--- config.mk ---
export PLATFORM = ihp-sg13g2
export DESIGN_NAME = logistic_mult_arbiter_flat
export DESIGN_NICKNAME = d
export VERILOG_FILES = /design/src/rtl/logistic_mult_arbiter_if.sv /design/src/rtl/logistic_mult_arbiter.sv /design/src/flat_wrapper.sv
export SDC_FILE = /design/constraint.sdc
export NUM_CORES = 1
export LEC_CHECK = 0
export ABC_AREA = 1
export BUFFER_PORTS_ARGS = -buffer_cell sg13g2_buf_1
export CORE_AREA = 24 24 195 198
export CTS_BUF_LIST = sg13g2_buf_8
export DETAILED_ROUTE_END_ITERATION = 16
export DIE_AREA = 0 0 219 222
export GPL_TIMING_DRIVEN = 0
export PLACE_DENSITY = 0.81
export SYNTH_ARGS = -nofsm -noshare
export SYNTH_HDL_FRONTEND = slang
export SYNTH_SLANG_ARGS = --single-unit
--- constraint.sdc ---
create_clock -name CLK -period 5.1 [get_ports CLK]
set_clock_uncertainty 0.05 [all_clocks]
set_input_delay 0.51 -clock CLK [delete_from_list [all_inputs] [get_ports CLK]]
set_output_delay 0.51 -clock CLK [all_outputs]
set_load 0.01 [all_outputs]
--- src/rtl/logistic_mult_arbiter_if.sv ---
// Bundle of requester-side and multiplier-side signals for the shared-multiplier
// arbiter.
//   slave  : arbiter view (takes requests and mult_done/mult_result, drives
//            grant, response and multiplier controls)
//   master : environment view (requesters plus multiplier)
interface logistic_mult_arbiter_if #(
  parameter int unsigned NUM_REQ = 7,
  parameter int unsigned W       = 18
);
  logic [NUM_REQ-1:0]   req;
  logic [NUM_REQ*W-1:0] dataa_in;
  logic [NUM_REQ*W-1:0] datab_in;
  logic [NUM_REQ-1:0]   grant;
  logic [NUM_REQ-1:0]   resp_valid;
  logic [2*W-1:0]       result;
  logic                 busy;
  logic                 timeout_err;
  logic [W-1:0]         mult_dataa;
  logic [W-1:0]         mult_datab;
  logic                 mult_start;
  logic                 mult_done;
  logic [2*W-1:0]       mult_result;

  modport slave (
    input  req, dataa_in, datab_in, mult_done, mult_result,
    output grant, resp_valid, result, busy, timeout_err,
           mult_dataa, mult_datab, mult_start
  );

  modport master (
    output req, dataa_in, datab_in, mult_done, mult_result,
    input  grant, resp_valid, result, busy, timeout_err,
           mult_dataa, mult_datab, mult_start
  );
endinterface

--- src/rtl/logistic_mult_arbiter.sv ---
// Round-robin arbiter sharing one sequential multiplier among NUM_REQ
// logistic-map iterators. Drives the multiplier through a four-phase
// start/done handshake and returns the product with a one-cycle resp_valid.
// Ports:
//   CLK, RST : clock and asynchronous active-high reset
//   bus      : logistic_mult_arbiter_if.slave (requests, operands, grant,
//              resp_valid, result, busy, timeout_err, multiplier handshake)
module logistic_mult_arbiter #(
  parameter int unsigned NUM_REQ = 7,
  parameter int unsigned W       = 18,
  parameter int unsigned TIMEOUT = 255
) (
  input  logic                    CLK,
  input  logic                    RST,
  logistic_mult_arbiter_if.slave  bus
);

  localparam int unsigned PW = (NUM_REQ > 1) ? $clog2(NUM_REQ) : 1;
  localparam int unsigned CW = $clog2(TIMEOUT + 1);

  typedef enum logic [2:0] {
    S_IDLE, S_LOAD, S_WAIT, S_RELEASE, S_RESP
  } state_t;

  state_t state, state_nxt;

  logic [PW-1:0]      ptr, ptr_nxt;
  logic [PW-1:0]      gnt_idx, gnt_idx_nxt;
  logic [PW-1:0]      sel_idx;
  logic               sel_vld;
  int unsigned        scan_j;
  logic [CW-1:0]      wdog, wdog_nxt;
  logic               wdog_exp;

  logic [NUM_REQ-1:0] grant_q, grant_nxt;
  logic [NUM_REQ-1:0] resp_q, resp_nxt;
  logic [2*W-1:0]     result_q, result_nxt;
  logic               busy_q, busy_nxt;
  logic               err_q, err_nxt;
  logic [W-1:0]       da_q, da_nxt;
  logic [W-1:0]       db_q, db_nxt;
  logic               start_q, start_nxt;

  assign wdog_exp = (wdog == CW'(TIMEOUT - 1));

  // Round-robin pick: first set request scanning ptr, ptr+1, ... modulo NUM_REQ
  always_comb begin
    sel_vld = 1'b0;
    sel_idx = '0;
    scan_j  = 0;
    for (int unsigned off = 0; off < NUM_REQ; off++) begin
      scan_j = 32'(ptr) + off;
      if (scan_j >= NUM_REQ) scan_j = scan_j - NUM_REQ;
      if (!sel_vld && bus.req[PW'(scan_j)]) begin
        sel_vld = 1'b1;
        sel_idx = PW'(scan_j);
      end
    end
  end

  // State register
  always_ff @(posedge CLK or posedge RST) begin
    if (RST) state <= S_IDLE;
    else     state <= state_nxt;
  end

  // Next-state logic
  always_comb begin
    state_nxt = state;
    unique case (state)
      S_IDLE:    if (!bus.mult_done && sel_vld) state_nxt = S_LOAD;
      S_LOAD:    state_nxt = S_WAIT;
      S_WAIT:    if (bus.mult_done)       state_nxt = S_RELEASE;
                 else if (wdog_exp)       state_nxt = S_RESP;
      S_RELEASE: if (!bus.mult_done || wdog_exp) state_nxt = S_RESP;
      S_RESP:    state_nxt = S_IDLE;
      default:   state_nxt = S_IDLE;
    endcase
  end

  // Output logic: next values for the registered outputs and datapath state
  always_comb begin
    grant_nxt   = grant_q;
    resp_nxt    = '0;
    result_nxt  = result_q;
    err_nxt     = err_q;
    da_nxt      = da_q;
    db_nxt      = db_q;
    start_nxt   = start_q;
    ptr_nxt     = ptr;
    gnt_idx_nxt = gnt_idx;
    wdog_nxt    = wdog;
    busy_nxt    = (state_nxt != S_IDLE);
    unique case (state)
      S_IDLE: begin
        if (!bus.mult_done && sel_vld) begin
          grant_nxt   = NUM_REQ'(1) << sel_idx;
          gnt_idx_nxt = sel_idx;
          da_nxt      = bus.dataa_in[32'(sel_idx)*W +: W];
          db_nxt      = bus.datab_in[32'(sel_idx)*W +: W];
        end
      end
      S_LOAD: begin
        start_nxt = 1'b1;
        wdog_nxt  = '0;
      end
      S_WAIT, S_RELEASE: begin
        wdog_nxt = wdog + CW'(1);
        if (state == S_WAIT && bus.mult_done) begin
          result_nxt = bus.mult_result;
          start_nxt  = 1'b0;
        end else if (state == S_RELEASE && !bus.mult_done) begin
          resp_nxt = grant_q;
        end else if (wdog_exp) begin
          // Watchdog abort: drop start, flag the error, answer with zero
          err_nxt    = 1'b1;
          start_nxt  = 1'b0;
          result_nxt = '0;
          resp_nxt   = grant_q;
        end
      end
      S_RESP: begin
        grant_nxt = '0;
        ptr_nxt   = (gnt_idx == PW'(NUM_REQ - 1)) ? '0 : gnt_idx + PW'(1);
      end
      default: ;
    endcase
  end

  // Output and datapath registers
  always_ff @(posedge CLK or posedge RST) begin
    if (RST) begin
      grant_q  <= '0;
      resp_q   <= '0;
      result_q <= '0;
      busy_q   <= 1'b0;
      err_q    <= 1'b0;
      da_q     <= '0;
      db_q     <= '0;
      start_q  <= 1'b0;
      ptr      <= '0;
      gnt_idx  <= '0;
      wdog     <= '0;
    end else begin
      grant_q  <= grant_nxt;
      resp_q   <= resp_nxt;
      result_q <= result_nxt;
      busy_q   <= busy_nxt;
      err_q    <= err_nxt;
      da_q     <= da_nxt;
      db_q     <= db_nxt;
      start_q  <= start_nxt;
      ptr      <= ptr_nxt;
      gnt_idx  <= gnt_idx_nxt;
      wdog     <= wdog_nxt;
    end
  end

  assign bus.grant       = grant_q;
  assign bus.resp_valid  = resp_q;
  assign bus.result      = result_q;
  assign bus.busy        = busy_q;
  assign bus.timeout_err = err_q;
  assign bus.mult_dataa  = da_q;
  assign bus.mult_datab  = db_q;
  assign bus.mult_start  = start_q;

endmodule

--- src/flat_wrapper.sv ---
// flat-port wrapper written by rule: the top's interface ports become plain ports
module logistic_mult_arbiter_flat 
#(
  parameter int unsigned NUM_REQ = 7,
  parameter int unsigned W       = 18,
  parameter int unsigned TIMEOUT = 255
)
  (CLK, RST, bus_req, bus_dataa_in, bus_datab_in, bus_mult_done, bus_mult_result, bus_grant, bus_resp_valid, bus_result, bus_busy, bus_timeout_err, bus_mult_dataa, bus_mult_datab, bus_mult_start);
  logistic_mult_arbiter_if #(.NUM_REQ(NUM_REQ), .W(W)) bus_i ();
  input  logic CLK;
  input  logic RST;
  input wire logic [$bits(bus_i.req)-1:0] bus_req;
  input wire logic [$bits(bus_i.dataa_in)-1:0] bus_dataa_in;
  input wire logic [$bits(bus_i.datab_in)-1:0] bus_datab_in;
  input wire logic [$bits(bus_i.mult_done)-1:0] bus_mult_done;
  input wire logic [$bits(bus_i.mult_result)-1:0] bus_mult_result;
  output wire logic [$bits(bus_i.grant)-1:0] bus_grant;
  output wire logic [$bits(bus_i.resp_valid)-1:0] bus_resp_valid;
  output wire logic [$bits(bus_i.result)-1:0] bus_result;
  output wire logic [$bits(bus_i.busy)-1:0] bus_busy;
  output wire logic [$bits(bus_i.timeout_err)-1:0] bus_timeout_err;
  output wire logic [$bits(bus_i.mult_dataa)-1:0] bus_mult_dataa;
  output wire logic [$bits(bus_i.mult_datab)-1:0] bus_mult_datab;
  output wire logic [$bits(bus_i.mult_start)-1:0] bus_mult_start;
  assign bus_i.req = bus_req;
  assign bus_i.dataa_in = bus_dataa_in;
  assign bus_i.datab_in = bus_datab_in;
  assign bus_i.mult_done = bus_mult_done;
  assign bus_i.mult_result = bus_mult_result;
  assign bus_grant = bus_i.grant;
  assign bus_resp_valid = bus_i.resp_valid;
  assign bus_result = bus_i.result;
  assign bus_busy = bus_i.busy;
  assign bus_timeout_err = bus_i.timeout_err;
  assign bus_mult_dataa = bus_i.mult_dataa;
  assign bus_mult_datab = bus_i.mult_datab;
  assign bus_mult_start = bus_i.mult_start;
  logistic_mult_arbiter #(.NUM_REQ(NUM_REQ), .W(W), .TIMEOUT(TIMEOUT)) u_core (.CLK(CLK), .RST(RST), .bus(bus_i));
endmodule
# == After elaboration in Yosys (flattened, before gate mapping) ==
# Cells that the tools add are included.
# op_classes
addsub,15
mul,1
n_div,0
n_lt_le_gt_ge,14
eq_ne,10
shift,3
muxes,55
bitwise,2
n_reduce_logical,28
# ops
operator,n
indexed part select 126 x 9 -> 18 bit,2
two-way mux 36 bit,3
two-way mux 3 bit,19
two-way mux 7 bit,5
"< comparator 3 x 4 -> 1 bit, second input constant",7
"greater-or-equal comparator 4 x 3 -> 1 bit, second input constant",6
binary-select mux 1 bit (select 3 bit),7
"subtractor 3 bit, second input constant",7
two-way mux 1 bit,17
one-hot mux 8 bit (2 select lines),1
one-hot mux 7 bit (2 select lines),1
"adder 3 x 3 -> 4 bit, second input constant",3
one-hot mux 3 bit (4 select lines),1
logical AND 1 bit,9
"adder 3 x 2 -> 4 bit, second input constant",2
"adder 8 x 1 -> 8 bit, second input constant",1
"equality test 8 bit, second input constant",1
logical NOT 1 bit,7
"multiplier 3 x 4 -> 7 bit, second input constant",1
"<< shifter 1 x 3 -> 7 bit, first input constant",1
"equality test 3 x 2 -> 1 bit, second input constant",2
"equality test 3 bit, second input constant",2
AND reduction 3 bit,2
nonzero test 2 bit,3
other kinds (15),18
# word_totals
register_bits,106
latch_bits,0
ramBits,0
rom_bits,0
output_inout_bits,89
n_memories,0

# == Depth between registers and ports, before layout ==
# Gate-level depths: netlist of the first run.
# logic_depth
depth_word,27
mapped_depth,27
mapped_depth_nobuf,23

# == Worst setup path before layout of the first run ==
# Ideal clock, no wire load.
# synth_timing
path_kind,input port to flip-flop
start,in bus_req[2]
end,"reg u_core.da_q[9], in the netlist u_core.bus.mult_dataa[9]"
setup_ps,121
arrival_time_ps,2033
required_time_ps,4929
slack_ps,2896
stages,21
n_path_buf,3
path_cell_list,inv_1 > nand2_1 > a21oi_1 > nand2_1 > nand2_1 > nor2_1 > nor2_2 > inv_1 > a21oi_2 > nand3_1 > nor3_2 > nand3_1 > nand2_2 > nor2_2 > buf_8 > buf_8 > buf_16 > nand2_1 > nand3_1 > a21oi_1 > nand2_1
# synth_between
elab_chain_len,23
word_cells_on_any_way,44
# synth_lines
item,line,rtl
start: declaration,flat_wrapper.sv:12,input wire logic [$bits(bus_i.req)-1:0] bus_req;
binary-select mux 1 bit (select 3 bit),logistic_mult_arbiter.sv:54,if (!sel_vld && bus.req[PW'(scan_j)]) begin
two-way mux 1 bit (implied by the code),logistic_mult_arbiter.sv:54,
two-way mux 1 bit,logistic_mult_arbiter.sv:54,
logical NOT 1 bit,logistic_mult_arbiter.sv:54,
logical AND 1 bit,logistic_mult_arbiter.sv:54,
two-way mux 1 bit,logistic_mult_arbiter.sv:54,
logical NOT 1 bit,logistic_mult_arbiter.sv:54,
logical AND 1 bit,logistic_mult_arbiter.sv:54,
[... 7 more ...],n/a,
logical NOT 1 bit,logistic_mult_arbiter.sv:54,
logical AND 1 bit,logistic_mult_arbiter.sv:54,
two-way mux 1 bit,logistic_mult_arbiter.sv:54,
logical NOT 1 bit,logistic_mult_arbiter.sv:54,
logical AND 1 bit,logistic_mult_arbiter.sv:54,
two-way mux 3 bit / two-way mux 1 bit (equally long branches),logistic_mult_arbiter.sv:54,
multiplier 3 x 4 -> 7 bit / logical AND 1 bit (equally long branches),"logistic_mult_arbiter.sv:99, logistic_mult_arbiter.sv:96",
indexed part select 126 x 9 -> 18 bit / AND reduction 2 bit (equally long branches),n/a,
end signal: assignment,logistic_mult_arbiter.sv:150,da_q <= da_nxt;
end: declaration,logistic_mult_arbiter.sv:40,"logic [W-1:0] da_q, da_nxt;"
# Parallel ways exist; a longest one is shown, timed or not. The select of a mux whose other input is x is not followed.
# A chain may end at the register's enable or synchronous reset.

# == Worst setup path after layout of the first run ==
# layout_timing
start,reg u_core.ptr[1]
end,"reg u_core.db_q[14], in the netlist u_core.bus.mult_datab[14]"
# layout_between
elab_chain_len,25
word_cells_on_any_way,71
# layout_lines
item,line,rtl
start: declaration,logistic_mult_arbiter.sv:27,"logic [PW-1:0] ptr, ptr_nxt;"
start signal: assignment,logistic_mult_arbiter.sv:153,ptr <= ptr_nxt;
"parallel branches: the longest is 25 deep, another holds adder 3 x 1 -> 4 bit",n/a,
end signal: assignment,logistic_mult_arbiter.sv:151,db_q <= db_nxt;
end: declaration,logistic_mult_arbiter.sv:41,"logic [W-1:0] db_q, db_nxt;"
# Several ways; the timed one is not identified. The select of a mux whose other input is x is not followed.

==> results of run 1 <==
## routing by layer
metal	global-route usage, %	up-vias	share of wire, %
Metal5	0	-	0.084
Metal4	0.8166	5	6.8
Metal3	21.18	504	44
Metal2	33.39	4408	49
Metal1	-	4862	-
## kinds of logic (layout without fill, tap and decap cells)
| family | after synthesis | count (layout) | share of synthesized area (%) |
|---|---|---|---|
| AND/OR/NAND/NOR | 779 | 779 | 43.68 |
| buffers and inverters | 175 | 664 | 10.76 |
| AO/OA/AOI/OAI | 145 | 145 | 9.390 |
| flip-flops | 106 | 106 | 36.17 |
## worst max-delay path by stage
stage	to	depth (start not counted)	startpoint	slack, ns
floorplan	u_core.bus.busy	1	RST	2.51
global placement	u_core.bus.mult_datab[14]	2	RST	1.70
detailed placement	u_core.bus.mult_datab[12]	29	u_core.ptr[1]	1.52
CTS	u_core.bus.mult_datab[12]	29	u_core.ptr[1]	1.51
global route	u_core.bus.mult_datab[7]	30	u_core.ptr[1]	1.13
finish	u_core.bus.mult_datab[14]	29	u_core.ptr[1]	1.44
## metrics by stage
step                      util, %  setup slack, ns  hold slack [ns]  area (um^2)  cells
after floorplan                 -            2.510           0.2270        14360   1205
after global placement      58.98            1.704           0.2229        17140   1589
after detailed placement    61.02            1.517           0.2241        17740   1671
after global routing        62.52            1.130           0.2444        18170   1694
final                       62.52            1.438           0.2308        18170   1694
after CTS                   62.52            1.505           0.2336        18170   1694
## critical path: cells and delay by family (launching register included)
family	cells	cell delay, ns
buffers and inverters	13	1.80
AO/OA/AOI/OAI	1	0.08
AND/OR/NAND/NOR	15	1.40
flip-flops	1	0.19
## state kept, by name, summed over array words and instances (netlist names), 3 cells and up
| signal | cells |
|---|---|
| u_core.bus.result | 36 |
| u_core.gnt_idx | 3 |
| u_core.state | 3 |
| u_core.bus.grant | 7 |
| u_core.bus.mult_dataa | 18 |
| u_core.bus.mult_datab | 18 |
| u_core.ptr | 3 |
| u_core.bus.resp_valid | 7 |
| u_core.wdog | 8 |
## final cells by class
cell class | instances | area [um^2] | share of cell area (%)
Multi-Input combinational cell | 924 | 7619 | 41.93
Inverter | 110 | 613.3 | 3.375
Clock inverter | 6 | 32.66 | 0.1797
Timing Repair Buffer | 466 | 3382 | 18.61
Buffer | 65 | 930.8 | 5.122
Clock buffer | 17 | 401.0 | 2.207
Sequential cell | 106 | 5193 | 28.58
## synth_stat cells, types with 3 or more instances
cell type  number  area [um^2]
nand2_1       356         2584
nand3_1       137         1243
nor2_1        127        921.7
dfrbpq_1      106         5193
inv_1         104        566.1
nor2b_1        99        898.1
a21oi_1        74        671.3
o21ai_1        61        553.4
buf_8          17        401.0
nor3_1         17        154.2
buf_1          16        116.1
buf_4          16        232.2
nand2_2        16        174.2
buf_2          15        136.1
nor2_2         14        152.4
a21o_1          6        76.20
inv_2           5        36.29
nand2b_1        4        36.29
nand4_1         4        43.55
a22oi_1         3        32.55
==> results.yml, run 1 <==
worst_setup_path:
  critPathCaptureType: "register"
  worstPathArrival_ns: 3.73
  reg2reg_to: "u_core.bus.mult_datab[14]"
  r2r-start: "u_core.ptr[1]"
  r2r_setup_slack_ns: 1.44
  crit_path_frequent_cell: "buf_1"
  worst-r2r-cell-count: 29
  cp.required_ns: 5.17
  startpoint_type: "register"
  cpMaxStageDelayCell: "buf_1"
  worstSetupPathType: "register to register"
  cp_max_fo: 8
  critPathMaxStageDelay_ns: 0.25
cts:
  cts_buffers: 17
  cts_hold_buf: 0
  clk_latency_ns: 0.24
  ctsResizeCount: 0
  tritoncts: "done"
  root_buffer: "buf_8"
  clock_sinks: 106
  postCtsSetupRepairBufs: 0
  cts-htree-levels: 4
  path_clk_slew_ns: 0.04
  clk_path_buf_depth: 2
synth:
  synth_area_um2: 14360
  seq_area_frac_synth_pct: 36.17
  ys.flop_type: "dfrbpq_1"
  synth_area_per_cell_um2: 11.91
  syn-instance-count: 1205
  synth_nets: 1503
  synth-seq-cells: 106
  yosysUniqueCellTypes: 27
  yosysWarnings: 1
floorplan:
  fp.coreArea_um2: 29070
  die_w_um: 219
  io_pins: 387
  num_rows: 45
  dieArea_um2: 48620
  start_util_pct: 49.39
  die_h_um: 222
  num_tap_cells: 0
global_routing:
  grt_pass1_vias: 9619
  grt_max_degree: 17
  track_usage_pct: 13.47
  antenna_found_initial: 0
  grt_overflow_total: 0
  grt_pass1_wl_mm: 72.06
final_layout:
  num-fill-cells: 1686
  layout_common_cells: "482 x buf_1, 356 x nand2_1, 137 x nand3_1"
  final_common_cell: "buf_1"
  drive_gt1_share_pct: 6.198
  fin_nets: 1988
  syn_to_final_growth_pct: 26.58
  antenna_cells: 0
drt:
  wl_per_cell_um: 29.40
  metal4_length_mm: 3.397
  drtIter0Drc: 821
  wl_mm: 49.81
  via_count: 9779
  wl_metal3_mm: 22.09
  final_antenna_net_count: 0
  drt_pass1_iterations: 5
  drt-metal2-wl_mm: 24.27
  via_per_inst: 5.773
  drc: 0
timing:
  rsz0062_at_grt: "false"
  max_slew_margin_pct: 86.05
  drv_fanout: 1
  timing.fmax_mhz: 273.1
  fin_crit_sh_pct: 71.80
  finalSetupTns_ns: 0
  worstMarginPinSlew_ns: 0.3498
  fin_crit_ns: 3.662
  setup_viol: 0
  finalHoldViolCount: 0
  finalMaxSlewViolations: 0
status:
  violations: "max-fanout violations"
  status: "finished, violations left"
place:
  gp_congestion: 0.6372
  hpwl_mm: 43.51
  portBuffers: 384
min_path:
  hold_path_end: "u_core.bus.timeout_err"
  whs_path_depth: 1
  hold_path.class: "register to register"
  hp-start: "u_core.bus.timeout_err"
run:
  drv_cap: 0
Power of run 1 is not shown: default switching activity piles up to over one toggle a cycle in this logic, so the estimate is an artifact.
==> run 2: changes to the inputs <==
--- a/config.mk
+++ b/config.mk
@@ -5,14 +5,14 @@
 export SDC_FILE = /design/constraint.sdc
 export NUM_CORES = 1
 export LEC_CHECK = 0
-export ABC_AREA = 1
+export ABC_AREA = 0
 export BUFFER_PORTS_ARGS = -buffer_cell sg13g2_buf_1
-export CORE_AREA = 24 24 195 198
+export CORE_AREA = 24 24 199 202
 export CTS_BUF_LIST = sg13g2_buf_8
 export DETAILED_ROUTE_END_ITERATION = 16
-export DIE_AREA = 0 0 219 222
+export DIE_AREA = 0 0 223 226
 export GPL_TIMING_DRIVEN = 0
-export PLACE_DENSITY = 0.81
+export PLACE_DENSITY = 0.78
 export SYNTH_ARGS = -nofsm -noshare
 export SYNTH_HDL_FRONTEND = slang
 export SYNTH_SLANG_ARGS = --single-unit
==> constraint.sdc (replaced) <==
create_clock -name CLK -period 3 [get_ports CLK]
set_clock_uncertainty 0.05 [all_clocks]
set_input_delay 0.3 -clock CLK [delete_from_list [all_inputs] [get_ports CLK]]
set_output_delay 0.3 -clock CLK [all_outputs]
set_load 0.01 [all_outputs]
==> run 2 against run 1 <==
Compared with the run above: die area increased by 3.7%; the run still ends with max-fanout violations unresolved; critical path type unchanged; synthesized cell count down 31%; worst setup slack worse by 1.3 ns; non-clock buffer count is 19 higher; critical endpoint is now u_core.bus.mult_datab[8]; design area is 4.0% lower; register-to-register slack worse by 1.3 ns.
==> results.yml, run 2 <==
worst_setup_path:
  cp_max_fo: 8
  worstPathArrival_ns: 2.95
  path_cells: "buf_8, buf_2, buf_8, buf_2, buf_2, buf_2, nor3_1, o21ai_1, a21oi_2, o21ai_1, a21oi_1, nor4_1, buf_4, buf_8, buf_4, buf_4, buf_2, mux2_1, nor2_1, nor4_2"
  cp.required_ns: 3.07
  crit_path_frequent_cell: "buf_2"
  critPathCaptureType: "register"
  worstSetupPathType: "register to register"
  startpoint_type: "register"
  cpMaxStageDelayCell: "dfrbpq_2"
  critPathMaxStageDelay_ns: 0.22
  timing.critical_path.buf_inv: 11
  critPathTopFamily: "buffers and inverters"
drt:
  drc: 0
  drt_pass1_iterations: 5
  via_count: 8086
  final_antenna_net_count: 0
  via_per_inst: 6.116
  wl_per_cell_um: 33.19
  drtIter0Drc: 599
  wl_mm: 43.88
place:
  dp_cells: 1285
  pre_cts_slack_ns: -0.4269
  hpwl_mm: 38.00
  portBuffers: 382
  gp_congestion: 0.6565
power_and_ir_drop:
  total_power_uw: 9556
  p_leak_uw: 0.9018
  peakVddDrop_v: 0.008967
  power.density_nw_per_um2: 547.5
final_layout:
  antenna_cells: 0
  drive_gt1_share_pct: 10.36
  largest_reg_flops: 36
  instances_no_fill: 1322
  layout_common_cells: "467 x buf_1, 137 x nor2_1, 114 x mux2_1"
  final_common_cell: "buf_1"
  syn_to_final_growth_pct: 29.43
  num-fill-cells: 1695
  fin_nets: 1616
timing:
  fin_crit_sh_pct: 96.07
  max_slew_margin_pct: 85.60
  finalMaxSlewViolations: 0
  holdWs_ns: 0.2062
  fin_crit_ns: 2.882
  drv_fanout: 1
  setup_viol: 0
  setup_slack_ns: 0.1180
  finalHoldViolCount: 0
  finalSetupTns_ns: 0
  timing.fmax_mhz: 347.0
  worstMarginPinSlew_ns: 0.3610
synth:
  ys.flop_type: "dfrbpq_1"
  synth_nets: 1124
  synth_comb_area_leader: "simple AND/OR/NAND/NOR gates"
  yosysMostFrequentCell: "nor2_1"
  yosysWarnings: 1
  synthMuxAreaShare_pct: 15.34
  synth_top_area_share_pct: 38.52
  syn-instance-count: 826
  yosysUniqueCellTypes: 36
  synth_area_um2: 13480
  synthSimpleGateAreaFrac_pct: 22.02
  synth_compound_area_share_pct: 13.48
  synth_area_per_cell_um2: 16.33
  synth-xor-area-share_pct: 0.6460
  synth_area_leaders: "dfrbpq_1 39%, mux2_1 15%, nor2_1 7.4%"
  synth.cells.most_frequent: "137 x nor2_1, 114 x mux2_1, 106 x dfrbpq_1, 60 x a22oi_1, 50 x inv_1"
  seq_area_frac_synth_pct: 38.52
  synth_top_area_cell: "dfrbpq_1"
  synth-seq-cells: 106
cts:
  path_clk_slew_ns: 0.03
  clock_sinks: 106
  clk_latency_ns: 0.23
  cts_hold_buf: 0
  cts-htree-levels: 4
  root_buffer: "buf_8"
  cts_buffers: 17
  clk_path_buf_depth: 2
  tritoncts: "done"
floorplan:
  io_pins: 387
  die_h_um: 226
  dieArea_um2: 50400
  start_util_pct: 44.39
  num_rows: 46
  die_w_um: 223
  fp.coreArea_um2: 30380
  num_tap_cells: 0
min_path:
  hold_path.class: "primary input to register"
global_routing:
  track_usage_pct: 11.30
  grt_pass1_vias: 8372
  grt_max_degree: 17
  grt_pass1_wl_mm: 63.02
  grt_overflow_total: 0
  antenna_found_initial: 0
status:
  violations: "max-fanout violations"
  status: "finished, violations left"
run:
  drv_cap: 0
[run 2: changes by cell type after synthesis, moves of 23 or more]
cell and change:
nand3_1 -118, and2_1 +23, nor2b_1 -81, a221oi_1 +41
a21oi_1 -51, inv_1 -54, nand2_1 -334, o21ai_1 -28
a22oi_1 +57, mux2_1 +114, nor4_2 +28
[run 2: logic make-up (layout without fill, tap and decap cells)]
family,count (synthesis),after routing
XOR/XNOR,6,6
AO/OA/AOI/OAI,162,162
flip-flops,106,106
buffers and inverters,128,624
multiplexers,114,114
AND/OR/NAND/NOR,310,310
[run 2: area by class of cell]
type | instances | area (um^2) | share of cell area [%]
Clock inverter | 6 | 32.66 | 0.1871
Timing Repair Buffer | 473 | 3511 | 20.12
Multi-Input combinational cell | 592 | 6960 | 39.88
Sequential cell | 106 | 5195 | 29.76
Buffer | 77 | 1074 | 6.154
Clock buffer | 17 | 401.0 | 2.298
Inverter | 51 | 279.4 | 1.601
[run 2: per-layer routing]
layer	up-vias	track usage [%]	wire length [um]
Metal1	4019	-	-
Metal2	3746	26.90	21160
Metal3	309	18.72	20380
Metal4	12	0.3887	2270
Metal5	-	0	63
[run 2: timing repair]
| item | CTS | global route |
|---|---|---|
| pin swaps | 4 | 4 |
| endpoints found under the setup margin | 43 | 42 |
| resized for setup | 14 | 20 |
| setup buffers | 8 | 6 |
[run 2: report_power, final]
group	total [uW]	switching [uW]	internal [uW]
registers	2930	189	2740
logic	5860	2840	3020
clock network	771	350	420
total	9560	3380	6180
[run 2: tightest hold or removal path: stages]
cell     delay (ns)
buf_1          0.05
a22oi_1        0.07
inv_1          0.03
[run 2: final timing paths]
check / startpoint / end / slack (ns) / depth (start not counted)
setup / recovery: u_core.ptr[1] / u_core.bus.mult_datab[8] / 0.12 / 20
hold / removal: bus_mult_result[32] / u_core.bus.result[32] / 0.21 / 3
setup reg to reg: u_core.ptr[1] / u_core.bus.mult_datab[8] / 0.12 / 20
hold reg to reg: u_core.bus.grant[4] / u_core.bus.resp_valid[4] / 0.24 / 1
max in group asynchronous: RST / u_core.bus.result[3] / 1.78 / 6
min in group asynchronous: RST / u_core.wdog[4] / 0.39 / 3
[run 2: stage by stage]
step | util (%) | area (um^2)
floorplan | - | 13480
global placement | 53.51 | 16260
detailed placement | 55.35 | 16820
CTS | 57.07 | 17340
global route | 57.45 | 17450
finish | 57.45 | 17450
Note: power is estimated with default switching activity, not from simulation.
==> run 3: changes to the inputs <==
--- a/config.mk
+++ b/config.mk
@@ -7,12 +7,11 @@
 export LEC_CHECK = 0
 export ABC_AREA = 0
 export BUFFER_PORTS_ARGS = -buffer_cell sg13g2_buf_1
-export CORE_AREA = 24 24 199 202
-export CTS_BUF_LIST = sg13g2_buf_8
+export CORE_AREA = 24 24 190 193
 export DETAILED_ROUTE_END_ITERATION = 16
-export DIE_AREA = 0 0 223 226
+export DIE_AREA = 0 0 214 217
 export GPL_TIMING_DRIVEN = 0
-export PLACE_DENSITY = 0.78
+export PLACE_DENSITY = 0.82
 export SYNTH_ARGS = -nofsm -noshare
 export SYNTH_HDL_FRONTEND = slang
 export SYNTH_SLANG_ARGS = --single-unit
==> constraint.sdc (replaced) <==
create_clock -name CLK -period 3.1 [get_ports CLK]
set_clock_uncertainty 0.05 [all_clocks]
set_input_delay 0.31 -clock CLK [delete_from_list [all_inputs] [get_ports CLK]]
set_output_delay 0.31 -clock CLK [all_outputs]
set_load 0.01 [all_outputs]
==> run 3 against run 2 <==
Compared with the run above: the flow still finishes with violations (max-fanout violations); routed wire length shrank 1.7%; sequential cell count is the same; critical endpoint is now u_core.bus.mult_datab[11]; register-to-register slack gained 0.07 ns; utilization grew 6.8 points; non-clock buffer count shrank 10; first-iteration DRC count shrank 5.8%; die area shrank 7.9%; sequential share of layout area shrank 0.42 points; critical path depth is the same; design area grew 1.4%.
==> results.yml, run 3 (synthesized netlist as in run 2, its figures left out) <==
drt:
  drc: 0
  highest_layer: "Metal5"
  drtIter0Drc: 564
  via_count: 8113
  via_per_inst: 6.184
  wl_metal3_mm: 20.09
  drt-metal2-wl_mm: 20.72
  wl_per_cell_um: 32.88
  final_antenna_net_count: 0
  wl_mm: 43.15
  metal4_length_mm: 2.317
  drt_pass1_iterations: 4
floorplan:
  die_h_um: 217
  fp.coreArea_um2: 27540
  start_util_pct: 48.96
  io_pins: 387
  dieArea_um2: 46440
  num_tap_cells: 0
  num_rows: 44
  die_w_um: 214
timing:
  max_slew_margin_pct: 86.09
  worstMarginPinSlew_ns: 0.3487
  finalHoldViolCount: 0
  setup_viol: 0
  fin_crit_ns: 2.916
  drv_fanout: 1
  finalMaxSlewViolations: 0
  timing.fmax_mhz: 343.0
  fin_crit_sh_pct: 94.06
  setup_slack_ns: 0.1843
worst_setup_path:
  cpMaxStageDelayCell: "mux2_1"
  startpoint_type: "register"
  critPathCaptureType: "register"
  critPathMaxStageDelay_ns: 0.20
  cp_max_fo: 8
  cp.required_ns: 3.22
  worstSetupPathType: "register to register"
  worstPathArrival_ns: 3.04
  path_cells: "buf_8, buf_8, buf_1, buf_4, buf_1, a21oi_1, a221oi_1, buf_2, a21oi_1, o21ai_1, a21oi_1, nor4_2, buf_4, buf_8, buf_2, buf_4, buf_2, mux2_1, nor2_1, nor4_2"
global_routing:
  antenna_found_initial: 0
  track_usage_pct: 12.14
  grt_overflow_total: 0
  grt_pass1_wl_mm: 63.13
  grt_pass1_vias: 8397
  grt_max_degree: 17
final_layout:
  antenna_cells: 0
  largest_reg_flops: 36
  final_common_cell: "buf_1"
  final_area_um2: 17700
  fin_nets: 1606
  drive_gt1_share_pct: 9.832
  num-fill-cells: 1394
  layout_common_cells: "463 x buf_1, 137 x nor2_1, 114 x mux2_1"
  syn_to_final_growth_pct: 31.24
min_path:
  hold_path.class: "primary input to register"
run:
  drv_cap: 0
power_and_ir_drop:
  peakVddDrop_v: 0.01153
  p_leak_uw: 0.7365
  power.density_nw_per_um2: 543.0
  total_power_uw: 9610
place:
  hpwl_mm: 37.48
  gp_congestion: 0.6563
  placed_cell_area_um2: 16790
  portBuffers: 382
  pre_cts_slack_ns: -0.3274
cts:
  cts_buffers: 17
  cts-htree-levels: 4
  tritoncts: "done"
  clk_path_buf_depth: 2
  clock_sinks: 106
  path_clk_slew_ns: 0.03
  root_buffer: "buf_8"
  clk_latency_ns: 0.30
status:
  status: "finished, violations left"
  violations: "max-fanout violations"
==> run 3: cell types whose count changed in the layout (fill, tap and decap cells not counted) <==
cell | previous run | this run
a21oi_1 | 22 | 23
a21oi_2 | 1 | 0
buf_1 | 467 | 463
buf_16 | 3 | 19
buf_2 | 42 | 40
buf_4 | 24 | 19
buf_8 | 31 | 16
dfrbpq_1 | 105 | 106
dfrbpq_2 | 1 | 0
==> run 3: per-layer routing <==
layer | up-vias | global-route usage, %
Metal1 | 3997 | -
Metal2 | 3755 | 28.66
Metal3 | 355 | 19.84
Metal4 | 6 | 0.9964
Metal5 | - | 0
==> run 3: area by class of cell <==
type                            count  area, um^2  share of cell area (%)
Sequential cell                   106        5193                   29.34
Multi-Input combinational cell    592        6955                   39.30
Timing Repair Buffer              463        3415                   19.29
Inverter                           51       279.4                   1.579
Clock buffer                       17       749.3                   4.234
Buffer                             77        1074                   6.069
Clock inverter                      6       32.66                  0.1845
==> run 3: worst max-delay path, delay by kind of cell, from the launching register on <==
family	cells	cell delay (ns)
mux	1	0.20
flops	1	0.18
simple gates	3	0.35
buf+inv	11	1.41
compound gates	5	0.60
==> run 3: report_power, final <==
| part | internal, uW | switching (uW) |
|---|---|---|
| sequential | 2650 | 184 |
| combinational | 2870 | 2730 |
| clock | 778 | 400 |
| total | 6300 | 3310 |
==> run 3: per-stage QoR <==
step | cells | TNS [ns] | utilization, % | hold WS [ns]
global placement | 1208 | 0 | 59.03 | 0.2299
floorplan | 826 | 0 | - | 0.2279
global route | 1312 | -0.02803 | 64.26 | 0.1318
detailed placement | 1282 | -10.33 | 60.98 | 0.2343
CTS | 1306 | 0 | 63.93 | 0.1249
finish | 1312 | 0 | 64.26 | 0.1502
==> run 3: timing repair <==
item | in CTS | in global routing
gates cloned | 0 | 0
resized for setup | 10 | 9
endpoints found under the setup margin | 41 | 41
setup buffers | 1 | 5
pin swaps | 1 | 5
hold buffers | 0 | 0
==> run 3: worst paths after layout <==
check	startpoint	to	slack (ns)	depth (start not counted)
worst min-delay path	bus_mult_result[26]	u_core.bus.result[26]	0.15	3
worst max-delay path	u_core.ptr[2]	u_core.bus.mult_datab[11]	0.18	20
min in group asynchronous	RST	u_core.ptr[2]	0.46	4
worst max register to register	u_core.ptr[2]	u_core.bus.mult_datab[11]	0.18	20
max in group asynchronous	RST	u_core.bus.result[24]	1.94	6
worst min register to register	u_core.bus.grant[6]	u_core.bus.resp_valid[6]	0.24	1
